The PDK used here is ASAP7 with modified .lib files: the timing, capacitance and power values were changed, while the .lef, .gds and wire RC files are unchanged. All results below are for the modified .lib, and differ from what the original PDK gives.

<file path="src/rtl/cipher_pkg.sv">
// -----------------------------------------------------------------------------
// cipher_pkg
// Shared types and constants for the cipher serial transmit path.
//   ASCII_W          : width of one character
//   tx_state_t       : serial framer states
//   CLKS_PER_BIT_DEF : default clocks per serial bit
//   FIFO_DEPTH_DEF   : default character buffer depth
// -----------------------------------------------------------------------------
package cipher_pkg;

   localparam int ASCII_W          = 8;
   localparam int CLKS_PER_BIT_DEF = 16;
   localparam int FIFO_DEPTH_DEF   = 4;

   typedef enum logic [1:0] {
      IDLE,
      START,
      DATA,
      STOP
   } tx_state_t;

endpackage

</file>
<file path="src/rtl/cipher_fifo.sv">
// -----------------------------------------------------------------------------
// cipher_fifo
// Synchronous first-word-fall-through character buffer. The head entry is
// always visible on rdata while the buffer is non-empty.
// Ports:
//   clk, rst_n : rising-edge clock, asynchronous active-low reset
//   push/wdata : write wdata when push=1 and not full
//   pop        : drop the head entry when pop=1 and not empty
//   rdata      : head entry
//   count      : number of stored entries (0..DEPTH)
//   full/empty : count==DEPTH / count==0
// -----------------------------------------------------------------------------
module cipher_fifo
   import cipher_pkg::*;
#(
   parameter  int DEPTH = FIFO_DEPTH_DEF,
   localparam int PTR_W = $clog2(DEPTH),
   localparam int CNT_W = PTR_W + 1
) (
   input  logic               clk,
   input  logic               rst_n,
   input  logic               push,
   input  logic [ASCII_W-1:0] wdata,
   input  logic               pop,
   output logic [ASCII_W-1:0] rdata,
   output logic [CNT_W-1:0]   count,
   output logic               full,
   output logic               empty
);

   logic [ASCII_W-1:0] mem_q [DEPTH];
   logic [ASCII_W-1:0] mem_d [DEPTH];
   logic [PTR_W-1:0]   wr_ptr_q, wr_ptr_d;
   logic [PTR_W-1:0]   rd_ptr_q, rd_ptr_d;
   logic [CNT_W-1:0]   count_q, count_d;
   logic               do_push;
   logic               do_pop;

   assign full    = (count_q == CNT_W'(DEPTH));
   assign empty   = (count_q == '0);
   assign do_push = push & ~full;
   assign do_pop  = pop & ~empty;
   assign rdata   = mem_q[rd_ptr_q];
   assign count   = count_q;

   // Pointers are exactly log2(DEPTH) wide, so the increment wraps modulo
   // DEPTH without an explicit compare.
   always_comb begin
      mem_d    = mem_q;
      wr_ptr_d = wr_ptr_q;
      rd_ptr_d = rd_ptr_q;
      count_d  = count_q;
      if (do_push) begin
         mem_d[wr_ptr_q] = wdata;
         wr_ptr_d        = wr_ptr_q + PTR_W'(1);
      end
      if (do_pop) begin
         rd_ptr_d = rd_ptr_q + PTR_W'(1);
      end
      // Simultaneous push and pop leaves the count unchanged.
      case ({do_push, do_pop})
         2'b10:   count_d = count_q + CNT_W'(1);
         2'b01:   count_d = count_q - CNT_W'(1);
         default: count_d = count_q;
      endcase
   end

   always_ff @(posedge clk or negedge rst_n) begin
      if (!rst_n) begin
         mem_q    <= '{default: '0};
         wr_ptr_q <= '0;
         rd_ptr_q <= '0;
         count_q  <= '0;
      end else begin
         mem_q    <= mem_d;
         wr_ptr_q <= wr_ptr_d;
         rd_ptr_q <= rd_ptr_d;
         count_q  <= count_d;
      end
   end

endmodule

</file>
<file path="src/rtl/cipher_uart_tx.sv">
// -----------------------------------------------------------------------------
// cipher_uart_tx
// Buffers ciphered ASCII characters and sends each as an 8N1 serial frame
// (start bit, 8 data bits LSB first, stop bit), CLKS_PER_BIT clocks per bit.
// Ports:
//   clk, rst_n  : rising-edge clock, asynchronous active-low reset
//   in_valid    : in_data carries a character
//   in_data     : character to send
//   in_ready    : buffer can take a character this cycle
//   tx          : registered serial line, idle high
//   busy        : frame on the line or characters buffered
//   fifo_count  : number of buffered characters
// -----------------------------------------------------------------------------
module cipher_uart_tx
   import cipher_pkg::*;
#(
   parameter  int CLKS_PER_BIT = CLKS_PER_BIT_DEF,
   parameter  int FIFO_DEPTH   = FIFO_DEPTH_DEF,
   localparam int CNT_W        = $clog2(FIFO_DEPTH) + 1
) (
   input  logic               clk,
   input  logic               rst_n,
   input  logic               in_valid,
   input  logic [ASCII_W-1:0] in_data,
   output logic               in_ready,
   output logic               tx,
   output logic               busy,
   output logic [CNT_W-1:0]   fifo_count
);

   localparam int                BAUD_W    = $clog2(CLKS_PER_BIT);
   localparam logic [BAUD_W-1:0] BAUD_LAST = BAUD_W'(CLKS_PER_BIT - 1);
   localparam int                BIT_W     = $clog2(ASCII_W);
   localparam logic [BIT_W-1:0]  BIT_LAST  = BIT_W'(ASCII_W - 1);

   tx_state_t          state_q, state_d;
   logic [BAUD_W-1:0]  baud_q, baud_d;
   logic [BIT_W-1:0]   bit_idx_q, bit_idx_d;
   logic [ASCII_W-1:0] shift_q, shift_d;
   logic               tx_q, tx_d;

   logic               fifo_push;
   logic               fifo_pop;
   logic [ASCII_W-1:0] fifo_rdata;
   logic               fifo_full;
   logic               fifo_empty;
   logic               baud_wrap;

   // full is count==DEPTH, so !full is exactly count < DEPTH.
   assign in_ready  = ~fifo_full;
   assign fifo_push = in_valid & in_ready;
   assign baud_wrap = (baud_q == BAUD_LAST);
   assign busy      = (state_q != IDLE) | ~fifo_empty;
   assign tx        = tx_q;

   cipher_fifo #(
      .DEPTH (FIFO_DEPTH)
   ) u_fifo (
      .clk   (clk),
      .rst_n (rst_n),
      .push  (fifo_push),
      .wdata (in_data),
      .pop   (fifo_pop),
      .rdata (fifo_rdata),
      .count (fifo_count),
      .full  (fifo_full),
      .empty (fifo_empty)
   );

   // tx_d is the line value for the next cycle, so every transition is
   // decided one cycle ahead and tx comes straight from a flop.
   // shift_q[0] is always the bit currently on the line during DATA.
   always_comb begin
      state_d   = state_q;
      bit_idx_d = bit_idx_q;
      shift_d   = shift_q;
      tx_d      = tx_q;
      fifo_pop  = 1'b0;
      baud_d    = (state_q == IDLE || baud_wrap) ? '0 : baud_q + BAUD_W'(1);

      case (state_q)
         IDLE: begin
            tx_d      = 1'b1;
            bit_idx_d = '0;
            if (!fifo_empty) begin
               fifo_pop = 1'b1;
               shift_d  = fifo_rdata;
               state_d  = START;
               tx_d     = 1'b0;
            end
         end
         START: begin
            if (baud_wrap) begin
               state_d = DATA;
               tx_d    = shift_q[0];
            end
         end
         DATA: begin
            if (baud_wrap) begin
               if (bit_idx_q == BIT_LAST) begin
                  state_d   = STOP;
                  bit_idx_d = '0;
                  tx_d      = 1'b1;
               end else begin
                  bit_idx_d = bit_idx_q + BIT_W'(1);
                  shift_d   = {1'b0, shift_q[ASCII_W-1:1]};
                  tx_d      = shift_q[1];
               end
            end
         end
         STOP: begin
            // Chain straight into the next frame when a character waits,
            // so back-to-back characters leave no idle gap on the line.
            if (baud_wrap) begin
               if (!fifo_empty) begin
                  fifo_pop = 1'b1;
                  shift_d  = fifo_rdata;
                  state_d  = START;
                  tx_d     = 1'b0;
               end else begin
                  state_d = IDLE;
                  tx_d    = 1'b1;
               end
            end
         end
         default: begin
            state_d = IDLE;
            tx_d    = 1'b1;
         end
      endcase
   end

   // Reset forces tx high asynchronously, aborting any frame in flight.
   always_ff @(posedge clk or negedge rst_n) begin
      if (!rst_n) begin
         state_q   <= IDLE;
         baud_q    <= '0;
         bit_idx_q <= '0;
         shift_q   <= '0;
         tx_q      <= 1'b1;
      end else begin
         state_q   <= state_d;
         baud_q    <= baud_d;
         bit_idx_q <= bit_idx_d;
         shift_q   <= shift_d;
         tx_q      <= tx_d;
      end
   end

endmodule
</file>
<file path="config.mk">
export PLATFORM = asap7
export DESIGN_NAME = cipher_uart_tx
export DESIGN_NICKNAME = d
export VERILOG_FILES = /design/src/rtl/cipher_pkg.sv /design/src/rtl/cipher_fifo.sv /design/src/rtl/cipher_uart_tx.sv
export SDC_FILE = /design/constraint.sdc
export NUM_CORES = 1
export LEC_CHECK = 0
export BUFFER_PORTS_ARGS = -buffer_cell BUFx4_ASAP7_75t_R
export CAP_MARGIN = 5
export CORE_ASPECT_RATIO = 0.75
export CORE_MARGIN = 1.5
export CORE_UTILIZATION = 55
export CORNER = TC
export CTS_BUF_LIST = BUFx4_ASAP7_75t_R BUFx8_ASAP7_75t_R BUFx16f_ASAP7_75t_R
export CTS_CLUSTER_DIAMETER = 5
export CTS_CLUSTER_SIZE = 28
export DETAILED_ROUTE_END_ITERATION = 10
export PLACE_DENSITY_LB_ADDON = 0.05
export SLEW_MARGIN = 20
export SYNTH_ARGS = -nofsm -noshare
export SYNTH_HDL_FRONTEND = slang
export SYNTH_SLANG_ARGS = --single-unit
export TC_NLDM_LIB_FILES = /design/modified/asap7sc7p5t_AO_RVT_TT_nldm_211120.lib /design/modified/asap7sc7p5t_INVBUF_RVT_TT_nldm_220122.lib /design/modified/asap7sc7p5t_OA_RVT_TT_nldm_211120.lib /design/modified/asap7sc7p5t_SIMPLE_RVT_TT_nldm_211120.lib /design/modified/asap7sc7p5t_SEQ_RVT_TT_nldm_220123.lib
</file>
<file path="constraint.sdc">
# times in ps, capacitances in fF
create_clock -name clk -period 470 [get_ports clk]
set_clock_uncertainty 10 [all_clocks]
set_input_delay 23.5 -clock clk [delete_from_list [all_inputs] [get_ports clk]]
set_output_delay 23.5 -clock clk [all_outputs]
set_load 1 [all_outputs]
</file>
<file path="asap7_excerpts/config.mk">
# From asap7/config.mk (excerpt)
# A value set with ?= is a default, which the design's own settings replace.
export DONT_USE_CELLS          = *x1p*_ASAP7* *xp*_ASAP7*
export DONT_USE_CELLS          += SDF* ICG*
export MIN_ROUTING_LAYER       ?= M2
export MIN_CLK_ROUTING_LAYER   ?= M4
export MAX_ROUTING_LAYER       ?= M7
</file>
<file path="asap7_excerpts/tech.lef">
# From asap7/lef/asap7_tech_1x_201209.lef (excerpt)
LAYER M2
  TYPE ROUTING ;
  DIRECTION HORIZONTAL ;
  WIDTH 0.018 ;
  PITCH 0.045 0.036 ;
END M2
LAYER M3
  TYPE ROUTING ;
  DIRECTION VERTICAL ;
  PITCH 0.036 ;
  WIDTH 0.018 ;
END M3
LAYER M4
  TYPE ROUTING ;
  DIRECTION HORIZONTAL ;
  PITCH 0.048 ;
  WIDTH 0.024 ;
END M4
LAYER M5
  TYPE ROUTING ;
  DIRECTION VERTICAL ;
  PITCH 0.048 ;
  WIDTH 0.024 ;
END M5
LAYER M6
  TYPE ROUTING ;
  DIRECTION HORIZONTAL ;
  PITCH 0.064 ;
  WIDTH 0.032 ;
END M6
LAYER M7
  TYPE ROUTING ;
  DIRECTION VERTICAL ;
  PITCH 0.064 ;
  WIDTH 0.032 ;
  TYPE ROUTING ;
  DIRECTION VERTICAL ;
END M7
# From asap7/lef/asap7sc7p5t_28_R_1x_220121a.lef (excerpt)
SITE asap7sc7p5t
  CLASS CORE ;
  SIZE 0.054 BY 0.270 ;
END asap7sc7p5t
</file>
<file path="asap7_excerpts/setRC.tcl">
# From asap7/setRC.tcl (excerpt)
# kohm/um and fF/um, for estimates until the routed wires are extracted.
set_layer_rc -layer M2 -resistance 4.62311E-02 -capacitance 1.84542E-01
set_layer_rc -layer M3 -resistance 3.63251E-02 -capacitance 1.53955E-01
set_layer_rc -layer M4 -resistance 2.03083E-02 -capacitance 1.89434E-01
set_layer_rc -layer M5 -resistance 1.93005E-02 -capacitance 1.71593E-01
set_layer_rc -layer M6 -resistance 1.18619E-02 -capacitance 1.76146E-01
set_layer_rc -layer M7 -resistance 1.25311E-02 -capacitance 1.47030E-01
set_wire_rc -signal -resistance 3.23151E-02 -capacitance 1.73323E-01
set_wire_rc -clock -resistance 5.13971E-02 -capacitance 1.44549E-01
</file>
<file path="asap7_excerpts/modified/cells.lib">
/* modified .lib: these are not the original PDK's values */
/* An excerpt, not the whole library; the values are the modified ones that the flow read. Cells:
   for some kinds of gate, the type with the most total area after synthesis of run 1. It also
   covers part of the worst setup path after layout of run 1. Delay tables are given for some arcs
   of that path, cut to the rows and columns near its slews and loads. Of an arc's conditions, only
   those that set its delay on the path are kept. The other tables are samples, cut to their first
   index points. All files have the units and conditions of the first. Other cells, attributes and
   tables are omitted. */
/* /design/modified/asap7sc7p5t_AO_RVT_TT_nldm_211120.lib (modified) */
library (asap7sc7p5t_AO_RVT_TT_nldm_211120) {
  delay_model : table_lookup;
  capacitive_load_unit (1,ff);
  leakage_power_unit : "1pW";
  time_unit : "1ps";
  voltage_unit : "1V";
  nom_voltage : 0.7;
  lu_table_template (delay_template_7x7_x1) {
    variable_1 : input_net_transition;
    variable_2 : total_output_net_capacitance;
  }
  power_lut_template (power_template_7x7_x1) {
    variable_1 : input_transition_time;
    variable_2 : total_output_net_capacitance;
  }
  cell (AO21x1_ASAP7_75t_R) {
    area : 0.08748;
    leakage_power () {
      value : 225.679;
    }
    pin (Y) {
      direction : output;
      function : "(A1 * A2) + (B)";
      internal_power () {
        related_pin : "B";
        when : "(!A1 * !A2)";
        rise_power (power_template_7x7_x1) {
          index_1 ("5, 10, 20");
          index_2 ("0.72, 1.44, 2.88");
          values ( \
            "0.0646861, 0.0672806, 0.0694048", \
            "0.0620237, 0.0644717, 0.0666739", \
            "0.059415, 0.0614782, 0.0642573" \
          );
        }
      }
    }
    pin (A1) {
      direction : input;
      capacitance : 0.761754;
      rise_capacitance : 0.761754;
      fall_capacitance : 0.750046;
    }
    pin (A2) {
      direction : input;
      capacitance : 0.780927;
      rise_capacitance : 0.780927;
      fall_capacitance : 0.780366;
    }
    pin (B) {
      direction : input;
      capacitance : 0.78191;
      rise_capacitance : 0.773379;
      fall_capacitance : 0.78191;
    }
  }
  cell (AO21x2_ASAP7_75t_R) {
    area : 0.10206;
    pin (Y) {
      direction : output;
      function : "(A1 * A2) + (B)";
      timing () {
        related_pin : "A1";
        timing_sense : positive_unate;
        timing_type : combinational;
        cell_rise (delay_template_7x7_x1) {
          index_1 ("80, 160");
          index_2 ("1.44, 2.88");
          values ( \
            "33.845, 37.7399", \
            "41.7901, 45.8926" \
          );
        }
      }
      timing () {
        related_pin : "B";
        timing_sense : positive_unate;
        timing_type : combinational;
        when : "(!A1 * A2)";
        cell_fall (delay_template_7x7_x1) {
          index_1 ("10, 20");
          index_2 ("1.44, 2.88, 5.76");
          values ( \
            "27.1621, 30.7146, 36.5821", \
            "29.7732, 33.3502, 39.2202" \
          );
        }
      }
    }
    pin (A1) {
      direction : input;
      capacitance : 0.762184;
      rise_capacitance : 0.762184;
      fall_capacitance : 0.751809;
    }
    pin (A2) {
      direction : input;
      capacitance : 0.783366;
      rise_capacitance : 0.783366;
      fall_capacitance : 0.782815;
    }
    pin (B) {
      direction : input;
      capacitance : 0.784251;
      rise_capacitance : 0.774332;
      fall_capacitance : 0.784251;
    }
  }
  cell (AOI22x1_ASAP7_75t_R) {
    area : 0.1458;
    pin (Y) {
      direction : output;
      function : "(!A1 * !B1) + (!A1 * !B2) + (!A2 * !B1) + (!A2 * !B2)";
      timing () {
        related_pin : "B1";
        timing_sense : negative_unate;
        timing_type : combinational;
        when : "(!A1 * !A2 * B2)";
        cell_fall (delay_template_7x7_x1) {
          index_1 ("5, 10, 20");
          index_2 ("5.76, 11.52");
          values ( \
            "24.187, 40.8986", \
            "25.449, 42.172", \
            "27.8655, 44.6724" \
          );
        }
      }
    }
    pin (A1) {
      direction : input;
      capacitance : 1.46761;
      rise_capacitance : 1.46761;
      fall_capacitance : 1.44356;
    }
    pin (A2) {
      direction : input;
      capacitance : 1.65149;
      rise_capacitance : 1.65141;
      fall_capacitance : 1.65149;
    }
    pin (B1) {
      direction : input;
      capacitance : 1.33911;
      rise_capacitance : 1.33911;
      fall_capacitance : 1.33782;
    }
    pin (B2) {
      direction : input;
      capacitance : 1.53625;
      rise_capacitance : 1.51706;
      fall_capacitance : 1.53625;
    }
  }
}
/* /design/modified/asap7sc7p5t_INVBUF_RVT_TT_nldm_220122.lib (modified) */
library (asap7sc7p5t_INVBUF_RVT_TT_nldm_211120) {
  lu_table_template (delay_template_7x7_x1) {
    variable_1 : input_net_transition;
    variable_2 : total_output_net_capacitance;
  }
  cell (BUFx12f_ASAP7_75t_R) {
    area : 0.26244;
    leakage_power () {
      value : 1465.2;
    }
    pin (Y) {
      direction : output;
      function : "A";
      timing () {
        related_pin : "A";
        timing_sense : positive_unate;
        timing_type : combinational;
        cell_rise (delay_template_7x7_x1) {
          index_1 ("5, 10, 20");
          index_2 ("5.76, 11.52");
          values ( \
            "17.616, 20.6192", \
            "19.6748, 22.6745", \
            "23.425, 26.4104" \
          );
        }
      }
    }
    pin (A) {
      direction : input;
      capacitance : 2.57717;
      rise_capacitance : 2.57717;
      fall_capacitance : 2.57555;
    }
  }
  cell (INVx1_ASAP7_75t_R) {
    area : 0.04374;
    leakage_power () {
      value : 101.294;
    }
    pin (Y) {
      direction : output;
      function : "!A";
    }
    pin (A) {
      direction : input;
      capacitance : 0.68812;
      rise_capacitance : 0.68812;
      fall_capacitance : 0.687808;
    }
  }
  cell (INVx4_ASAP7_75t_R) {
    area : 0.08748;
    pin (Y) {
      direction : output;
      function : "!A";
      timing () {
        related_pin : "A";
        timing_sense : negative_unate;
        timing_type : combinational;
        cell_rise (delay_template_7x7_x1) {
          index_1 ("80, 160");
          index_2 ("11.52, 23.04");
          values ( \
            "52.3828, 74.0596", \
            "71.7755, 101.722" \
          );
        }
      }
    }
    pin (A) {
      direction : input;
      capacitance : 2.59346;
      rise_capacitance : 2.59307;
      fall_capacitance : 2.59346;
    }
  }
}
/* /design/modified/asap7sc7p5t_OA_RVT_TT_nldm_211120.lib (modified) */
library (asap7sc7p5t_OA_RVT_TT_nldm_211120) {
  lu_table_template (delay_template_7x7_x1) {
    variable_1 : input_net_transition;
    variable_2 : total_output_net_capacitance;
  }
  cell (OA211x2_ASAP7_75t_R) {
    area : 0.11664;
    leakage_power () {
      value : 294.71;
    }
    pin (Y) {
      direction : output;
      function : "(A1 * B * C) + (A2 * B * C)";
      timing () {
        related_pin : "C";
        timing_sense : positive_unate;
        timing_type : combinational;
        when : "(A1 * A2 * B)";
        cell_fall (delay_template_7x7_x1) {
          index_1 ("20, 40, 80");
          index_2 ("1.44, 2.88");
          values ( \
            "55.9983, 61.4169", \
            "66.1994, 71.61", \
            "85.2414, 90.74" \
          );
        }
      }
    }
    pin (A1) {
      direction : input;
      capacitance : 0.561306;
      rise_capacitance : 0.555591;
      fall_capacitance : 0.561306;
    }
    pin (A2) {
      direction : input;
      capacitance : 0.594444;
      rise_capacitance : 0.594149;
      fall_capacitance : 0.594444;
    }
    pin (B) {
      direction : input;
      capacitance : 0.452884;
      rise_capacitance : 0.452884;
      fall_capacitance : 0.445681;
    }
    pin (C) {
      direction : input;
      capacitance : 0.465122;
      rise_capacitance : 0.465122;
      fall_capacitance : 0.455234;
    }
  }
}
/* /design/modified/asap7sc7p5t_SIMPLE_RVT_TT_nldm_211120.lib (modified) */
library (asap7sc7p5t_SIMPLE_RVT_TT_nldm_211120) {
  lu_table_template (delay_template_7x7_x1) {
    variable_1 : input_net_transition;
    variable_2 : total_output_net_capacitance;
  }
  power_lut_template (power_template_7x7_x1) {
    variable_1 : input_transition_time;
    variable_2 : total_output_net_capacitance;
  }
  cell (AND3x1_ASAP7_75t_R) {
    area : 0.08748;
    leakage_power () {
      value : 185.398;
    }
    pin (Y) {
      direction : output;
      function : "(A * B * C)";
      timing () {
        related_pin : "A";
        timing_sense : positive_unate;
        timing_type : combinational;
        cell_rise (delay_template_7x7_x1) {
          index_1 ("5, 10, 20");
          index_2 ("0.72, 1.44, 2.88");
          values ( \
            "19.0558, 22.3465, 27.9742", \
            "20.1831, 23.515, 29.078", \
            "22.6766, 25.9127, 31.5305" \
          );
        }
      }
    }
    pin (A) {
      direction : input;
      capacitance : 0.690013;
      rise_capacitance : 0.689249;
      fall_capacitance : 0.690013;
    }
    pin (B) {
      direction : input;
      capacitance : 0.647028;
      rise_capacitance : 0.647028;
      fall_capacitance : 0.633088;
    }
    pin (C) {
      direction : input;
      capacitance : 0.646179;
      rise_capacitance : 0.646179;
      fall_capacitance : 0.630954;
    }
  }
  cell (MAJx2_ASAP7_75t_R) {
    area : 0.13122;
    leakage_power () {
      value : 200.574;
    }
    pin (Y) {
      direction : output;
      function : "(A * B) + (A * C) + (B * C)";
      timing () {
        related_pin : "A";
        timing_sense : positive_unate;
        timing_type : combinational;
        cell_rise (delay_template_7x7_x1) {
          index_1 ("5, 10");
          index_2 ("1.44, 2.88");
          values ( \
            "20.7162, 24.3922", \
            "22.1264, 25.7951" \
          );
        }
      }
    }
    pin (A) {
      direction : input;
      capacitance : 0.896427;
      rise_capacitance : 0.895881;
      fall_capacitance : 0.896427;
    }
    pin (B) {
      direction : input;
      capacitance : 1.69156;
      rise_capacitance : 1.67816;
      fall_capacitance : 1.69156;
    }
    pin (C) {
      direction : input;
      capacitance : 1.43851;
      rise_capacitance : 1.43851;
      fall_capacitance : 1.43727;
    }
  }
  cell (NAND2x1_ASAP7_75t_R) {
    area : 0.08748;
    leakage_power () {
      value : 191.595;
    }
    pin (Y) {
      direction : output;
      function : "(!A) + (!B)";
      timing () {
        related_pin : "A";
        timing_sense : negative_unate;
        timing_type : combinational;
        cell_rise (delay_template_7x7_x1) {
          index_1 ("5, 10, 20");
          index_2 ("0.72, 1.44, 2.88");
          values ( \
            "10.6884, 13.7415, 19.6965", \
            "12.4553, 15.6086, 21.5437", \
            "16.2232, 19.3171, 25.3257" \
          );
        }
      }
    }
    pin (A) {
      direction : input;
      capacitance : 1.11891;
      rise_capacitance : 1.11891;
      fall_capacitance : 1.07799;
    }
    pin (B) {
      direction : input;
      capacitance : 1.11907;
      rise_capacitance : 1.11739;
      fall_capacitance : 1.11907;
    }
  }
  cell (NOR2x1_ASAP7_75t_R) {
    area : 0.08748;
    leakage_power () {
      value : 80.4215;
    }
    pin (Y) {
      direction : output;
      function : "(!A * !B)";
      timing () {
        related_pin : "A";
        timing_sense : negative_unate;
        timing_type : combinational;
        cell_rise (delay_template_7x7_x1) {
          index_1 ("5, 10, 20");
          index_2 ("0.72, 1.44, 2.88");
          values ( \
            "11.965, 15.582, 22.7076", \
            "13.9035, 17.549, 24.7116", \
            "16.9811, 21.0377, 28.2387" \
          );
        }
      }
      internal_power () {
        related_pin : "B";
        rise_power (power_template_7x7_x1) {
          index_1 ("5, 10, 20");
          index_2 ("0.72, 1.44, 2.88");
          values ( \
            "0.202992, 0.20697, 0.209829", \
            "0.196556, 0.202678, 0.204376", \
            "0.192138, 0.1954, 0.199024" \
          );
        }
      }
    }
    pin (A) {
      direction : input;
      capacitance : 1.39189;
      rise_capacitance : 1.3396;
      fall_capacitance : 1.39189;
    }
    pin (B) {
      direction : input;
      capacitance : 1.41388;
      rise_capacitance : 1.41388;
      fall_capacitance : 1.41045;
    }
  }
  cell (OR3x1_ASAP7_75t_R) {
    area : 0.08748;
    leakage_power () {
      value : 157.071;
    }
    pin (Y) {
      direction : output;
      function : "(A) + (B) + (C)";
      timing () {
        related_pin : "A";
        timing_sense : positive_unate;
        timing_type : combinational;
        cell_rise (delay_template_7x7_x1) {
          index_1 ("5, 10, 20");
          index_2 ("0.72, 1.44");
          values ( \
            "13.0386, 16.0377", \
            "14.6808, 17.6742", \
            "17.4983, 20.499" \
          );
        }
      }
    }
    pin (A) {
      direction : input;
      capacitance : 0.63883;
      rise_capacitance : 0.63883;
      fall_capacitance : 0.636565;
    }
    pin (B) {
      direction : input;
      capacitance : 0.597307;
      rise_capacitance : 0.585082;
      fall_capacitance : 0.597307;
    }
    pin (C) {
      direction : input;
      capacitance : 0.597616;
      rise_capacitance : 0.584251;
      fall_capacitance : 0.597616;
    }
  }
  cell (TIEHIx1_ASAP7_75t_R) {
    area : 0.04374;
    leakage_power () {
      value : 1.58707;
    }
    pin (H) {
      direction : output;
      function : "1";
    }
  }
  cell (XNOR2x2_ASAP7_75t_R) {
    area : 0.16038;
    leakage_power () {
      value : 238.902;
    }
    pin (Y) {
      direction : output;
      function : "(A * B) + (!A * !B)";
      timing () {
        related_pin : "A";
        timing_sense : positive_unate;
        timing_type : combinational;
        when : "B";
        cell_rise (delay_template_7x7_x1) {
          index_1 ("5, 10");
          index_2 ("1.44, 2.88");
          values ( \
            "22.1207, 25.8538", \
            "23.287, 27.0197" \
          );
        }
      }
    }
    pin (A) {
      direction : input;
      capacitance : 1.00183;
      rise_capacitance : 0.997445;
      fall_capacitance : 1.00183;
    }
    pin (B) {
      direction : input;
      capacitance : 0.968558;
      rise_capacitance : 0.968558;
      fall_capacitance : 0.860843;
    }
  }
}
/* /design/modified/asap7sc7p5t_SEQ_RVT_TT_nldm_220123.lib (modified) */
library (asap7sc7p5t_SEQ_RVT_TT_nldm_220123) {
  lu_table_template (delay_template_7x7) {
    variable_1 : input_net_transition;
    variable_2 : total_output_net_capacitance;
  }
  power_lut_template (passive_power_template_7x1) {
    variable_1 : input_transition_time;
  }
  cell (DFFASRHQNx1_ASAP7_75t_R) {
    area : 0.37908;
    leakage_power () {
      value : 617.508;
    }
    pin (QN) {
      direction : output;
      function : "IQN";
      timing () {
        related_pin : "CLK";
        timing_sense : non_unate;
        timing_type : rising_edge;
        cell_fall (delay_template_7x7) {
          index_1 ("10, 20, 40, 80");
          index_2 ("5.76, 11.52");
          values ( \
            "119.443, 150.791", \
            "124.32, 155.671", \
            "132.544, 163.917", \
            "144.469, 175.847" \
          );
        }
      }
    }
    pin (CLK) {
      direction : input;
      capacitance : 0.486044;
      rise_capacitance : 0.486044;
      fall_capacitance : 0.484151;
      internal_power () {
        when : "(!D * !RESETN * !SETN * !QN)";
        rise_power (passive_power_template_7x1) {
          index_1 ("5, 10");
          values ( \
            "0.173559, 0.17167" \
          );
        }
      }
    }
    pin (D) {
      direction : input;
      capacitance : 0.589763;
      rise_capacitance : 0.589763;
      fall_capacitance : 0.586693;
    }
    pin (RESETN) {
      direction : input;
      capacitance : 0.776779;
      rise_capacitance : 0.776779;
      fall_capacitance : 0.77419;
    }
    pin (SETN) {
      direction : input;
      capacitance : 1.13342;
      rise_capacitance : 1.1311;
      fall_capacitance : 1.13342;
    }
    ff (IQN,IQNN) {
      clear : "!SETN";
      clocked_on : "CLK";
      next_state : "!D";
      preset : "!RESETN";
    }
  }
}
</file>
# results with the modified .lib
# --- Yosys cells after proc, flatten, opt, wreduce, memory -nomap -nowiden ---
# Cells that the tools add are included.
totals:
  ff_bits: 57
  latchBits: 0
  mem_bits_rw: 0
  rom_bits: 0
  input_bits: 11
  word_cells: 87
  memories: 0
classes:
  add_sub_neg: 6
  n_mul: 0
  div: 0
  order_cmp: 3
  eq_ne: 14
  n_shift: 0
  mux: 32
  n_bitwise: 8
  reduce_logical: 12
ops:
  columns: ["cell", "count"]
  rows:
  - ["8-bit two-way mux", 7]
  - ["32-bit bitwise mux", 1]
  - ["8-bit case mux with 3 select lines", 1]
  - ["8-bit binary-select mux with 2-bit select", 1]
  - ["8-bit demux with 2-bit select", 1]
  - ["2-bit != test, second input constant", 6]
  - ["3-bit case mux with 2 select lines", 2]
  - ["2-bit two-way mux", 5]
  - ["1-bit two-way mux", 8]
  - ["2-bit case mux with 4 select lines", 1]
  - ["3-bit by 1-bit adder with 3-bit output, second input constant", 2]
  - ["2-bit == test, second input constant", 3]
  - ["3-bit == test, second input constant", 2]
  - ["3-bit >= comparator, second input constant", 2]
  - ["3-bit two-way mux", 2]
  - ["2-bit inverter with 3-bit output", 2]
  - ["2-bit nonzero test", 3]
  - ["5-bit AND reduction", 1]
  - ["2-bit by 1-bit adder with 2-bit output, second input constant", 2]
  - ["4-bit by 1-bit adder with 4-bit output, second input constant", 1]
  - ["2-bit by 1-bit == test with 1-bit output, second input constant", 2]
  - ["4-bit == test, second input constant", 1]
  - ["4-bit two-way mux", 1]
  - ["1-bit case mux with 4 select lines", 1]
  - ["14 further kinds", 17]

# --- Depth between registers and ports, before layout ---
# Gate-level depths: netlist of run 1.
depth:
  depth_word: 7
  mapped_depth: 7
  mapped_depth_nobuf: 5

# --- Cells and area by module ---
# A second synthesis of run 1 with hierarchy kept.
unflattened:
  hier_cells: 333
  hier_area_um2: 47.895
by_module_without_submodules:
  columns: ["module", "instances", "cells_each", "area_per_inst_um2"]
  rows:
  - ["cipher_fifo", 1, 213, 31.303]
  - ["cipher_uart_tx", 1, 120, 16.592]

# --- Worst setup path before layout of run 1 ---
# OpenSTA, ideal clock, no wires.
synth_timing:
  path_type: "flip-flop to flip-flop"
  startpoint: "reg u_fifo.count_q[0], in the netlist u_fifo.count[0]"
  endpoint: "reg u_fifo.mem_q[7] in the netlist's numbering"
  setup_time_ps: 33.7
  t_arrival_ps: 305.1
  slack_ps: 121.2
  stages_incl_launch_ff: 7
  synth_period_minus_slack_ps: 348.8
  cell_sequence: "DFFASRHQNx1 -> NAND2x1 -> OA211x2 -> BUFx6f -> NAND2x1 -> NAND2x1 -> OA21x2"
synth_via:
  elab_chain_len: 4
synth_rtl:
  columns: ["element", "line", "source"]
  rows:
  - ["start: declaration", "cipher_fifo.sv:35", "logic [CNT_W-1:0] count_q, count_d;"]
  - ["start signal: assignment", "cipher_fifo.sv:78", "count_q <= count_d;"]
  - ["3-bit == test *", "cipher_fifo.sv:39", "assign full = (count_q == CNT_W'(DEPTH));"]
  - ["1-bit inverter *", "cipher_fifo.sv:41, cipher_uart_tx.sv:50", null]
  - ["1-bit AND", "cipher_uart_tx.sv:51", "assign fifo_push = in_valid & in_ready;"]
  - ["1-bit AND *", "cipher_fifo.sv:41", "assign do_push = push & ~full;"]
  - ["end signal: assignment", "cipher_fifo.sv:75", "mem_q <= mem_d;"]
  - ["end: declaration", "cipher_fifo.sv:31", "logic [ASCII_W-1:0] mem_q [DEPTH];"]
# Every way passes the cells marked *; elsewhere a longest branch is shown, timed or not.
# A chain may end at the register's enable or synchronous reset.

# --- Worst setup path in the final report of run 1 ---
layout_timing:
  startpoint: "reg state_q[0]"
  endpoint: "reg shift_q[3]"
layout_via:
  elab_chain_len: 3
  elab_cells_between_ends: 9
  cone_classes: "eq/ne: 5; mux: 1; reduce/logical: 3"
layout_rtl:
  columns: ["element", "line", "source"]
  rows:
  - ["start: declaration", "cipher_uart_tx.sv:36", "tx_state_t state_q, state_d;"]
  - ["start signal: assignment", "cipher_uart_tx.sv:142", "state_q <= state_d;"]
  - ["2-bit == test / 2-bit zero test (equally long branches)", "cipher_uart_tx.sv:81", "case (state_q)"]
  - ["2-bit != test (no source line) / 3-bit nonzero test (equally long branches)", null, null]
  - ["4-bit AND reduction (no source line)", null, null]
  - ["end signal: assignment", "cipher_uart_tx.sv:145", "shift_q <= shift_d;"]
  - ["end: declaration", "cipher_uart_tx.sv:39", "logic [ASCII_W-1:0] shift_q, shift_d;"]
# Parallel ways exist; a longest one is shown, timed or not.

# --- Cells and area after synthesis of run 1, for the excerpt's cell types ---
synth_cells_by_type:
  columns: ["cell", "count", "total_area_um2"]
  rows:
  - ["DFFASRHQNx1", 57, 21.608]
  - ["AO21x1", 45, 3.937]
  - ["NOR2x1", 30, 2.624]
  - ["AND3x1", 23, 2.012]
  - ["OA211x2", 17, 1.983]
  - ["NAND2x1", 22, 1.925]
  - ["INVx1", 35, 1.531]
  - ["OR3x1", 17, 1.487]
  - ["XNOR2x2", 6, 0.962]
  - ["BUFx12f", 3, 0.787]
  - ["AO21x2", 2, 0.204]
  - ["AOI22x1", 1, 0.146]
  - ["MAJx2", 1, 0.131]
  - ["INVx4", 1, 0.087]
  - ["TIEHIx1", 1, 0.044]
  - ["other types (19)", 47, 5.249]
  - ["total", 308, 44.717]

# --- Worst setup path after layout of run 1, arc by arc ---
# Loads are pin plus wire capacitance. Wire resistance can move a delay away from a plain table lookup.
layout_launch:
  path_type: "flip-flop to flip-flop"
  launch_clock_arrival_ps: 72.1
layout_path_arcs:
  columns: ["cell", "arc", "edge_in_out", "wire_delay_in_ps", "in_slew_ps", "fanout", "load_cap_fF", "arc_delay_ps", "out_arrival_ps"]
  rows:
  - ["DFFASRHQNx1", "CLK to QN", "rise to fall", 0.0, 22.3, 7, 10.40, 149.8, 221.9]
  - ["INVx4", "A to Y", "fall to rise", 1.1, 132.2, 14, 13.50, 68.9, 291.9]
  - ["AO21x2", "A1 to Y", "rise to rise", 2.2, 85.9, 2, 2.18, 36.4, 330.5]
  - ["AOI22x1", "B1 to Y", "rise to fall", 0.1, 17.0, 8, 6.88, 30.0, 360.7]
  - ["OA211x2", "C to Y", "fall to fall", 1.0, 58.6, 1, 0.83, 72.7, 434.4]
  - ["AO21x2", "B to Y", "fall to fall", 0.0, 18.4, 1, 0.63, 27.3, 461.8]
layout_path_end:
  t_arrival_ps: 461.8
  t_required_ps: 526.8
  slack_ps: 65.0

# results with the modified .lib
==> impl_summary.log, run 1 <==
INFO  metric cts_max_level = 3
INFO  metric clock_latency = roughly 73 ps
INFO  metric initial_core_util = 57.1%
INFO  metric route.detailed.wl_per_inst = 1.69 microns
INFO  metric leakage = between 70 and 80 nW
INFO  metric yosysWarningCount = 1
INFO  metric clock-root-buffer = BUFx4
INFO  metric critical_path_arrival = roughly 460 ps
INFO  metric synth_commonest_cells = 57 x DFFASRHQNx1, 45 x AO21x1, 35 x INVx1, 30 x NOR2x1, 23 x AND3x1
INFO  metric period_share = 86.2%
INFO  metric final.min_clock_period = 405 ps
INFO  metric cap_violations = 0
INFO  metric initialDrtViolationCount = a little under 90
INFO  metric cts-hold-fix-buffers = 22
INFO  metric cts_num_sinks = 57
INFO  metric grt_first_pass_wirelength = roughly 1300 microns
INFO  metric route.detailed.vias_per_inst = ~6.5
INFO  metric worst_setup_path_end_kind = register
INFO  metric place.port_buffers = 16
INFO  metric route.m4.wl = approximately 82 microns
INFO  metric crit_path_start_kind = register
INFO  metric run_status = completed
INFO  metric finish.utilization = 66.9%
INFO  metric worstPathBufferInverterCount = 1
INFO  metric holdPathStages = 5
INFO  metric grt_pass1_vias = roughly 2600
INFO  metric timing.reg2reg.worst_path_depth = 5
INFO  metric worst_path_largest_cell_delay = about 150 ps
INFO  metric post-route-drc-count = 0
INFO  metric timing.critical_path.max_delay_family = compound AO/OA/AOI/OAI gates
INFO  metric synth_area_leaders = DFFASRHQNx1 48%, AO21x1 8.8%, NOR2x1 5.9%
INFO  metric maxSlewViolCount = 0
INFO  metric grt_overflow = 0
INFO  metric post_synth.cell_area_avg = approximately 0.15 sq um
INFO  metric finalSetupViolations = 0
INFO  metric cell_area_after_synthesis = 44.7 sq um
INFO  metric grt_max_degree = 57
INFO  metric ioPinCount = 17
INFO  metric crit_path_cell_trace = INVx4 -> AO21x2 -> AOI22x1 -> OA211x2 -> AO21x2
INFO  metric routedLengthm2 = about 330 microns
INFO  metric fraction_of_final_layout_cells_sized_beyond_drive_strength_1 = 27.1%
INFO  metric rsz0062_at_grt = false
INFO  metric cts.clk_slew.worst_paths = between 20 and 25 ps
INFO  metric count_of_inserted_antenna_diode_cells = 0
INFO  metric floorplan.rows = 28
INFO  metric hold_path_class = in -> reg
INFO  metric die_x = roughly 13 microns
INFO  metric timing.setup.critical_path_class = reg -> reg
INFO  metric cp_num_cells = 5
INFO  metric fmaxAchievable = 2.47 GHz
INFO  metric worst_case_clock_buffer_depth = 2
INFO  metric maximum_resistive_drop_on_vdd = approximately 2.8 mV
INFO  metric critical_path_peak_fanout = 14
INFO  metric async_reset_ff_share = 100%
INFO  metric area_growth_syn_to_layout = 17.2%
INFO  metric critical_path.most_common_cell = AO21x2
INFO  metric highest_delay_cell_along_the_critical_path = DFFASRHQNx1
INFO  metric synth_cells = 308
INFO  metric fp.coreArea = about 78 sq um
INFO  metric tritoncts = done
INFO  metric hold_violations = 0
INFO  metric gr-usage-all-layers = around 7.0%
INFO  metric num_vias = ~3000
INFO  metric worst_slew_pin_slew = between 150 and 200 ps
INFO  metric yosysTopAreaCell = DFFASRHQNx1
INFO  metric finish.net_count = roughly 420
INFO  metric yosysSeqAreaShare = between 40% and 50%
INFO  metric dominantRegCellSynth = DFFASRHQNx1
INFO  metric synth_seq_cells = between 50 and 60
INFO  metric cts_made_buffers = 9
INFO  metric synth_most_common_cell = DFFASRHQNx1
INFO  metric die-area = ~140 sq um
INFO  metric floorplan.die.height = approximately 11 microns
INFO  metric detail_route.first_pass.iterations = 4
INFO  metric wl_m3 = ~350 microns
INFO  metric place_congestion = between 0.5 and 0.6
INFO  metric cellPowerDensity = between 8000 and 9000 mW/mm^2
INFO  metric final_antenna_net_count = 0
INFO  metric synth_largest_type_area_fraction = just under 50%
INFO  metric required = around 530 ps
INFO  metric maxSlewHeadroom = just under 50%
INFO  metric totalWireLength = just under 800 microns
INFO  metric cts_post_setup_buffers_inserted = 0
INFO  metric synthDistinctLibCells = 34
INFO  metric dpl.hpwl = 534 microns
INFO  metric timing.setup.tns = 0 ps
[worst paths after layout]
check,from,to,slack [ps]
setup / recovery,state_q[0]$_DFFE_PN0P_,shift_q[3]$_DFFE_PN0P_,65
hold / removal,in_data[5],u_fifo.mem_q[21]$_DFFE_PN0P_,6
setup reg to reg,state_q[0]$_DFFE_PN0P_,shift_q[3]$_DFFE_PN0P_,65
hold reg to reg,shift_q[7]$_DFFE_PN0P_,shift_q[7]$_DFFE_PN0P_,79
max in group asynchronous,rst_n,u_fifo.mem_q[9]$_DFFE_PN0P_,388
min in group asynchronous,rst_n,tx$_DFFE_PN1P_,8
[per-layer routing]
layer	GRT usage, %	vias to the layer above	part of all wire, %
M1	-	1165	-
M2	17.2	1666	42
M3	12.4	184	45
M4	2.81	17	10
M5	1.76	0	2.3
M6	0	0	0
M7	0	-	0
[cells by family after synthesis]
family	count (synthesis)	share of synthesized area (%)
xor+xnor	9	3.23
buf+inv	52	8.28
compound gates	82	18.6
simple gates	106	21.2
flops	57	48.3
other cells	1	0.0978
fa+ha+maj	1	0.293
[per-stage QoR]
step / hold WS, ps / instance area (sq um) / std cells / power (mW) / worst slack (ps)
after floorplan: -25.2 / 47.2 / 364 / 0.320 / 121
after global placement: 39.1 / 49.0 / 428 / 0.332 / 76.9
after detailed placement: 38.8 / 49.0 / 428 / 0.335 / 74.9
after CTS: 3.88 / 52.4 / 466 / 0.444 / 68.0
after global routing: 2.01 / 52.4 / 466 / 0.460 / 52.9
final: 6.33 / 52.4 / 466 / 0.442 / 65.0
[placed cells by master, fill, tap and decap left out]
| master | n |
|---|---|
| AO21x1 | 45 |
| BUFx2 | 21 |
| OAI21x1 | 5 |
| AOI21x1 | 2 |
| NAND2x1 | 22 |
| MAJx2 | 1 |
| OR5x1 | 1 |
| TIEHIx1 | 57 |
| OA211x2 | 17 |
| BUFx3 | 8 |
| INVx1 | 35 |
| AO22x2 | 1 |
| AND4x1 | 1 |
| AO32x1 | 1 |
| OR2x2 | 3 |
| NOR2x1 | 30 |
| XNOR2x2 | 6 |
| XOR2x2 | 3 |
| BUFx8 | 3 |
| AND2x4 | 1 |
| AOI22x1 | 1 |
| AO21x2 | 2 |
| AO211x2 | 1 |
| DFFASRHQNx1 | 57 |
| NAND2x2 | 1 |
| OR3x1 | 17 |
| OR2x4 | 1 |
| BUFx4 | 27 |
| OA21x2 | 7 |
| OR4x1 | 2 |
| INVx4 | 1 |
| AND3x1 | 23 |
| AND2x2 | 4 |
| INVx2 | 3 |
[power breakdown]
part	internal [mW]	leakage, nW	switching [mW]
Sequential	0.126	21.0	0.0449
Clock	0.0527	3.51	0.0525
Combinational	0.0720	47.4	0.0938
Total	0.251	71.9	0.191
[layout make-up]
cell class | instances | area, sq um
clock buffer | 13 | 1.47
clock inverter | 3 | 0.175
fill | 428 | 26.0
inverter | 36 | 1.62
multi-input combinational | 198 | 19.4
sequential | 57 | 21.6
tap | 56 | 1.63
tie | 57 | 2.49
timing repair buffer | 46 | 4.04
[flip-flops by register name (all words and copies together) (netlist names), 2 cells and up]
name             cells
bit_idx_q            3
u_fifo.count         3
u_fifo.wr_ptr_q      2
shift_q              8
state_q              2
baud_q               4
u_fifo.rd_ptr_q      2
u_fifo.mem_q        32
[worst register-to-register path, stage by stage (launching register included)]
cell,delay (ps)
DFFASRHQNx1,150
INVx4,70
AO21x2,39
AOI22x1,30
OA211x2,74
AO21x2,27
Power figures use the tool's default switching activity.
==> run 2, diff against run 1 <==
CTS_CLUSTER_DIAMETER = not set   (was 5)
clock period = 425 ps   (was 470 ps; I/O delays follow)
# results with the modified .lib
==> impl_summary.log, run 2 (same netlist as run 1, synthesis figures left out) <==
INFO  metric tritoncts = done
INFO  metric critical_path_arrival = 440 ps (-22 ps)
INFO  metric leakage = 72.8 nW (+1.2%)
INFO  metric detail_route.first_pass.iterations = 4 (unchanged)
INFO  metric post-route-cell-area = 52.6 sq um (+0.39%)
INFO  metric final.min_clock_period = 384 ps (-21.4 ps)
INFO  metric cts.clk_slew.worst_paths = 24 ps (about the same)
INFO  metric route.detailed.vias_per_inst = 6.46 (-0.77%)
INFO  metric place.port_buffers = 16 (unchanged)
INFO  metric grt_overflow = 0 (unchanged)
INFO  metric worst_slew_pin_slew = 103 ps (-59.7 ps)
INFO  metric grt_pass1_vias = 2699 (+2.7%)
INFO  metric largest-register = u_fifo.mem_q
INFO  metric cts_num_sinks = 57 (unchanged)
INFO  metric p_total = 492 uW (+11%)
INFO  metric cts_made_buffers = 9 (unchanged)
INFO  metric count_of_inserted_antenna_diode_cells = 0 (unchanged)
INFO  metric crit_path_cell_trace = NAND2x1 -> OA21x2 -> AND3x1 -> BUFx6f -> NOR2x1 -> AO21x1
INFO  metric clock-root-buffer = BUFx4
INFO  metric cellPowerDensity = 9350 mW/mm^2 (+11%)
INFO  metric rsz0062_at_grt = false
INFO  metric grt_first_pass_wirelength = 1310 microns (+2.7%)
INFO  metric die_x = 13.4 microns (unchanged)
INFO  metric timing.setup.critical_path_class = reg -> reg
INFO  metric highest_delay_cell_along_the_critical_path = DFFASRHQNx1
INFO  metric die-area = 145 sq um (unchanged)
INFO  metric fp.coreArea = 78.4 sq um (unchanged)
INFO  metric cts_post_setup_buffers_inserted = 0 (unchanged)
INFO  metric worst_path_largest_cell_delay = 113 ps (-37 ps)
INFO  metric totalWireLength = 797 microns (+1.1%)
INFO  metric critical_path_peak_fanout = 9 (-5)
INFO  metric maxSlewViolCount = 0 (unchanged)
INFO  metric largest_registers = u_fifo.mem_q: 32 flops, shift_q: 8 flops, baud_q: 4 flops
INFO  metric maxSlewHeadroom = 67.8% (+19 points)
INFO  metric cap_violations = 0 (unchanged)
INFO  metric timing.reg2reg.worst_path_depth = 6 (+1)
INFO  metric initial_core_util = 57.1% (unchanged)
INFO  metric grt_max_degree = 57 (unchanged)
INFO  metric routedLengthm2 = 349 microns (+4.5%)
INFO  metric startpoint = u_fifo.count[1]$_DFFE_PN0P_
INFO  metric cts-hold-fix-buffers = 22 (unchanged)
INFO  metric hold_path_class = in -> async
INFO  metric finish.utilization = 67.1% (+0.26 points)
INFO  metric r2r_setup_slack = 41 ps (-24 ps)
INFO  metric reg2reg_from = u_fifo.count[1]$_DFFE_PN0P_
INFO  metric r2r_end = u_fifo.mem_q[29]$_DFFE_PN0P_
INFO  metric ioPinCount = 17 (unchanged)
INFO  metric required = 482 ps (-45 ps)
INFO  metric finalSetupViolations = 0 (unchanged)
INFO  metric timing.setup.tns = 0 ps (unchanged)
INFO  metric floorplan.die.height = 10.8 microns (unchanged)
INFO  metric final_antenna_net_count = 0 (unchanged)
INFO  metric area_growth_syn_to_layout = 17.6%
INFO  metric route.m4.wl = 78 microns (-4.9%)
INFO  metric largest_register_ffs = 32 (unchanged)
INFO  metric hold_violations = 0 (unchanged)
INFO  metric gr-usage-all-layers = 7.10% (+0.14 points)
INFO  metric mostFrequentLayoutCells = 57 x DFFASRHQNx1, 57 x TIEHIx1, 45 x AO21x1
INFO  metric initialDrtViolationCount = 74 (-17%)
INFO  metric wl_m3 = 353 microns (+0.28%)
INFO  metric clock_latency = 72 ps (about the same)
INFO  metric maximum_resistive_drop_on_vdd = 3.45 mV (+23%)
INFO  metric place_congestion = 0.547 (+4.2%)
INFO  metric cts_max_level = 3 (unchanged)
INFO  metric crit_path_start_kind = register
INFO  metric fraction_of_final_layout_cells_sized_beyond_drive_strength_1 = 27.3% (+0.18 points)
INFO  metric finish.net_count = 418 (+0.48%)
INFO  metric post-route-drc-count = 0 (unchanged)
INFO  metric worst_case_clock_buffer_depth = 2 (unchanged)
INFO  metric num_vias = 3015 (-0.56%)
INFO  metric dpl.hpwl = 556 microns (+4.2%)
INFO  metric period_share = 90.3% (+4.1 points)
INFO  metric placed_area = 49.3 sq um (+0.59%)
INFO  metric fmaxAchievable = 2.61 GHz (+5.6%)
INFO  metric worst_setup_path_end_kind = register
INFO  metric route.detailed.wl_per_inst = 1.71 microns (+0.93%)
INFO  metric floorplan.rows = 28 (unchanged)
INFO  metric run_status = completed
==> run 2: cell types whose count changed in the layout (fill, tap and decap cells not counted) <==
| cell | delta |
|---|---|
| INVx3 | +1 |
| BUFx6f | +2 |
| BUFx4 | -1 |
| INVx2 | -1 |
==> run 2: stage by stage <==
stage | hold WS (ps) | cells | setup slack [ps]
after global placement | 36.0 | 430 | 56.7
final | 3.73 | 467 | 41.4
after detailed placement | 37.1 | 430 | 49.6
after global routing | 2.51 | 467 | 28.4
after CTS | 3.14 | 467 | 44.7
after floorplan | -27.4 | 364 | 76.2
==> run 2: worst max-delay path by stage <==
stage	depth (start not counted)	slack [ps]	to
final	6	41	u_fifo.mem_q[29]$_DFFE_PN0P_
after floorplan	6	76	u_fifo.mem_q[7]$_DFFE_PN0P_
after detailed placement	6	50	u_fifo.mem_q[29]$_DFFE_PN0P_
after CTS	6	45	u_fifo.mem_q[25]$_DFFE_PN0P_
after global routing	6	28	u_fifo.mem_q[29]$_DFFE_PN0P_
after global placement	6	57	u_fifo.mem_q[26]$_DFFE_PN0P_
==> run 2: layer usage <==
| metal | vias up | GRT usage [%] | share of wire, % |
|---|---|---|---|
| M7 | - | 0 | 0 |
| M6 | 0 | 0 | 0 |
| M5 | 0 | 1.50 | 2.0 |
| M4 | 16 | 2.62 | 9.8 |
| M3 | 182 | 12.4 | 44 |
| M2 | 1649 | 18.2 | 44 |
| M1 | 1168 | - | - |
==> run 2: final cells by class <==
cell class | count | area [sq um]
fill | 451 | 25.8
timing repair buffer | 48 | 4.33
inverter | 36 | 1.62
tap | 56 | 1.63
sequential | 57 | 21.6
multi-input combinational | 198 | 19.4
tie | 57 | 2.49
clock buffer | 12 | 1.37
clock inverter | 3 | 0.190
==> run 2: where the power goes <==
part	internal (mW)	switching [mW]
logic	0.0834	0.108
clock network	0.0549	0.0585
registers	0.139	0.0482
total	0.277	0.214
==> run 2: critical path: cells and delay by family, from the launching register on <==
kind	cells	cell delay, ps
DFF	1	113
and+or+nand+nor	3	123
AOI/OAI and AO/OA	2	81
buffers and inverters	1	45
==> run 3, diff against run 2 <==
CORE_ASPECT_RATIO = not set   (was 0.75)
SLEW_MARGIN = not set   (was 20)
# results with the modified .lib
==> impl_summary.log, run 3 (same netlist as run 1, synthesis figures left out) <==
INFO  metric final.min_clock_period = 395 ps (+11.4 ps)
INFO  metric route.detailed.vias_per_inst = 6.39 (-0.97%)
INFO  metric maximum_resistive_drop_on_vdd = 2.41 mV (-30%)
INFO  metric worst_case_clock_buffer_depth = 2 (unchanged)
INFO  metric floorplan.die.height = 12.0 microns (+11%)
INFO  metric required = 479 ps (-3 ps)
INFO  metric cts_num_sinks = 57 (unchanged)
INFO  metric num-fill-cells = 467 (+3.5%)
INFO  metric routedLengthm2 = 314 microns (-10%)
INFO  metric floorplan.rows = 32 (+14%)
INFO  metric clock-root-buffer = BUFx4
INFO  metric cts_made_buffers = 9 (unchanged)
INFO  metric finish.net_count = 415 (-0.72%)
INFO  metric finalSetupViolations = 0 (unchanged)
INFO  metric largest_registers = u_fifo.mem_q: 32 flops, shift_q: 8 flops, baud_q: 4 flops
INFO  metric mostFrequentLayoutCells = 57 x DFFASRHQNx1, 57 x TIEHIx1, 45 x AO21x1
INFO  metric die-area = 144 sq um (-0.39%)
INFO  metric grt_overflow = 0 (unchanged)
INFO  metric route.m4.wl = 61 microns (-22%)
INFO  metric area_growth_syn_to_layout = 17.5%
INFO  metric worst_setup_path_end_kind = register
INFO  metric route.detailed.wl_per_inst = 1.63 microns (-4.5%)
INFO  metric cts.clk_slew.worst_paths = 24 ps (about the same)
INFO  metric cellPowerDensity = 9310 mW/mm^2 (-0.46%)
INFO  metric die_x = 12.0 microns (-10%)
INFO  metric placed_area = 49.2 sq um (-0.30%)
INFO  metric final_antenna_net_count = 0 (unchanged)
INFO  metric period_share = 92.9% (+2.7 points)
INFO  metric largest_register_ffs = 32 (unchanged)
INFO  metric post-route-drc-count = 0 (unchanged)
INFO  metric run_status = completed
INFO  metric wl_m3 = 379 microns (+7.4%)
INFO  metric post-route-cell-area = 52.5 sq um (-0.11%)
INFO  metric critical_path_peak_fanout = 16 (+7)
INFO  metric count_of_inserted_antenna_diode_cells = 0 (unchanged)
INFO  metric maxSlewViolCount = 0 (unchanged)
INFO  metric hold_violations = 0 (unchanged)
INFO  metric num_vias = 3024 (+0.30%)
INFO  metric finish.utilization = 67.8% (+0.73 points)
INFO  metric tritoncts = done
INFO  metric ioPinCount = 17 (unchanged)
INFO  metric cap_violations = 0 (unchanged)
INFO  metric grt_first_pass_wirelength = 1280 microns (-2.3%)
INFO  metric dpl.hpwl = 512 microns (-7.9%)
INFO  metric grt_pass1_vias = 2760 (+2.3%)
INFO  metric place.port_buffers = 16 (unchanged)
INFO  metric maxSlewHeadroom = 49.6% (-18 points)
INFO  metric cts_post_setup_buffers_inserted = 0 (unchanged)
INFO  metric fmaxAchievable = 2.53 GHz (-2.9%)
INFO  metric worst_slew_pin_slew = 161 ps (+58.1 ps)
INFO  metric place_congestion = 0.533 (-2.5%)
INFO  metric seq_area = 21.6 sq um (unchanged)
INFO  metric initial_core_util = 57.7% (+0.69 points)
INFO  metric cts_max_level = 3 (unchanged)
INFO  metric hold_path_class = in -> async
INFO  metric timing.setup.critical_path_class = reg -> reg
INFO  metric initialDrtViolationCount = 72 (-2.7%)
INFO  metric clock_latency = 72 ps (about the same)
INFO  metric fp.coreArea = 77.4 sq um (-1.2%)
INFO  metric totalWireLength = 771 microns (-3.3%)
INFO  metric critical_path_arrival = 449 ps (+9 ps)
INFO  metric timing.setup.tns = 0 ps (unchanged)
INFO  metric crit_path_start_kind = register
INFO  metric multi_input_comb_area = 19.4 sq um (unchanged)
INFO  metric cts-hold-fix-buffers = 22 (unchanged)
INFO  metric rsz0062_at_grt = false
INFO  metric grt_max_degree = 57 (unchanged)
INFO  metric largest-register = u_fifo.mem_q
INFO  metric gr-usage-all-layers = 6.67% (-0.43 points)
INFO  metric leakage = 71.5 nW (-1.8%)
INFO  metric detail_route.first_pass.iterations = 3 (-1)
INFO  metric fraction_of_final_layout_cells_sized_beyond_drive_strength_1 = 26.9% (-0.36 points)
[run 3: changes by cell type in the layout (fill, tap and decap cells not counted)]
cell / before / now
BUFx3: 8 / 7
BUFx4: 26 / 27
BUFx6f: 2 / 0
INVx2: 2 / 3
INVx3: 1 / 0
[run 3: layer usage]
metal	part of all wire, %	global-route usage, %
M7	0	0
M6	0	0
M5	1.9	2.14
M4	7.9	1.81
M3	49	12.9
M2	41	15.8
[run 3: critical path, cell delays in order (launching register included)]
cell and delay [ps]:
DFFASRHQNx1 116, NAND2x1 46, OA21x2 54, AND3x1 90, NOR2x1 37, AO21x1 29
[run 3: metrics by stage]
step	setup slack (ps)	std cells	power, mW	hold slack (ps)
after floorplan	76.2	364	0.354	-27.4
after global placement	44.2	435	0.368	36.7
after detailed placement	33.7	435	0.371	36.7
after CTS	31.0	473	0.490	0.970
after global routing	16.5	473	0.508	0.430
final	30.0	473	0.489	2.07
[run 3: report_power, final]
| group | total (mW) | internal, mW | switching (mW) |
|---|---|---|---|
| clock | 0.116 | 0.0583 | 0.0581 |
| combinational | 0.185 | 0.0805 | 0.105 |
| sequential | 0.188 | 0.139 | 0.0484 |
[run 3: final timing paths]
| path | startpoint | to | slack [ps] | cells after the start |
|---|---|---|---|---|
| worst max-delay path | u_fifo.count[0]$_DFFE_PN0P_ | u_fifo.mem_q[14]$_DFFE_PN0P_ | 30 | 5 |
| worst min-delay path | rst_n | tx$_DFFE_PN1P_ | 2 | 5 |
| worst max register to register | u_fifo.count[0]$_DFFE_PN0P_ | u_fifo.mem_q[14]$_DFFE_PN0P_ | 30 | 5 |
| worst min register to register | shift_q[7]$_DFFE_PN0P_ | shift_q[7]$_DFFE_PN0P_ | 78 | 1 |
| max in group asynchronous | rst_n | shift_q[5]$_DFFE_PN0P_ | 348 | 5 |
| min in group clk | in_data[3] | u_fifo.mem_q[27]$_DFFE_PN0P_ | 6 | 5 |
[run 3: layout make-up]
type / count / area share (%)
flip-flops and latches: 57 / 41.1
multi-input cells: 198 / 36.8
repair buffers: 45 / 7.52
tie cells: 57 / 4.74
well taps: 64 / 3.55
inverters: 36 / 3.08
clock buffers: 13 / 2.80
clock inverters: 3 / 0.333
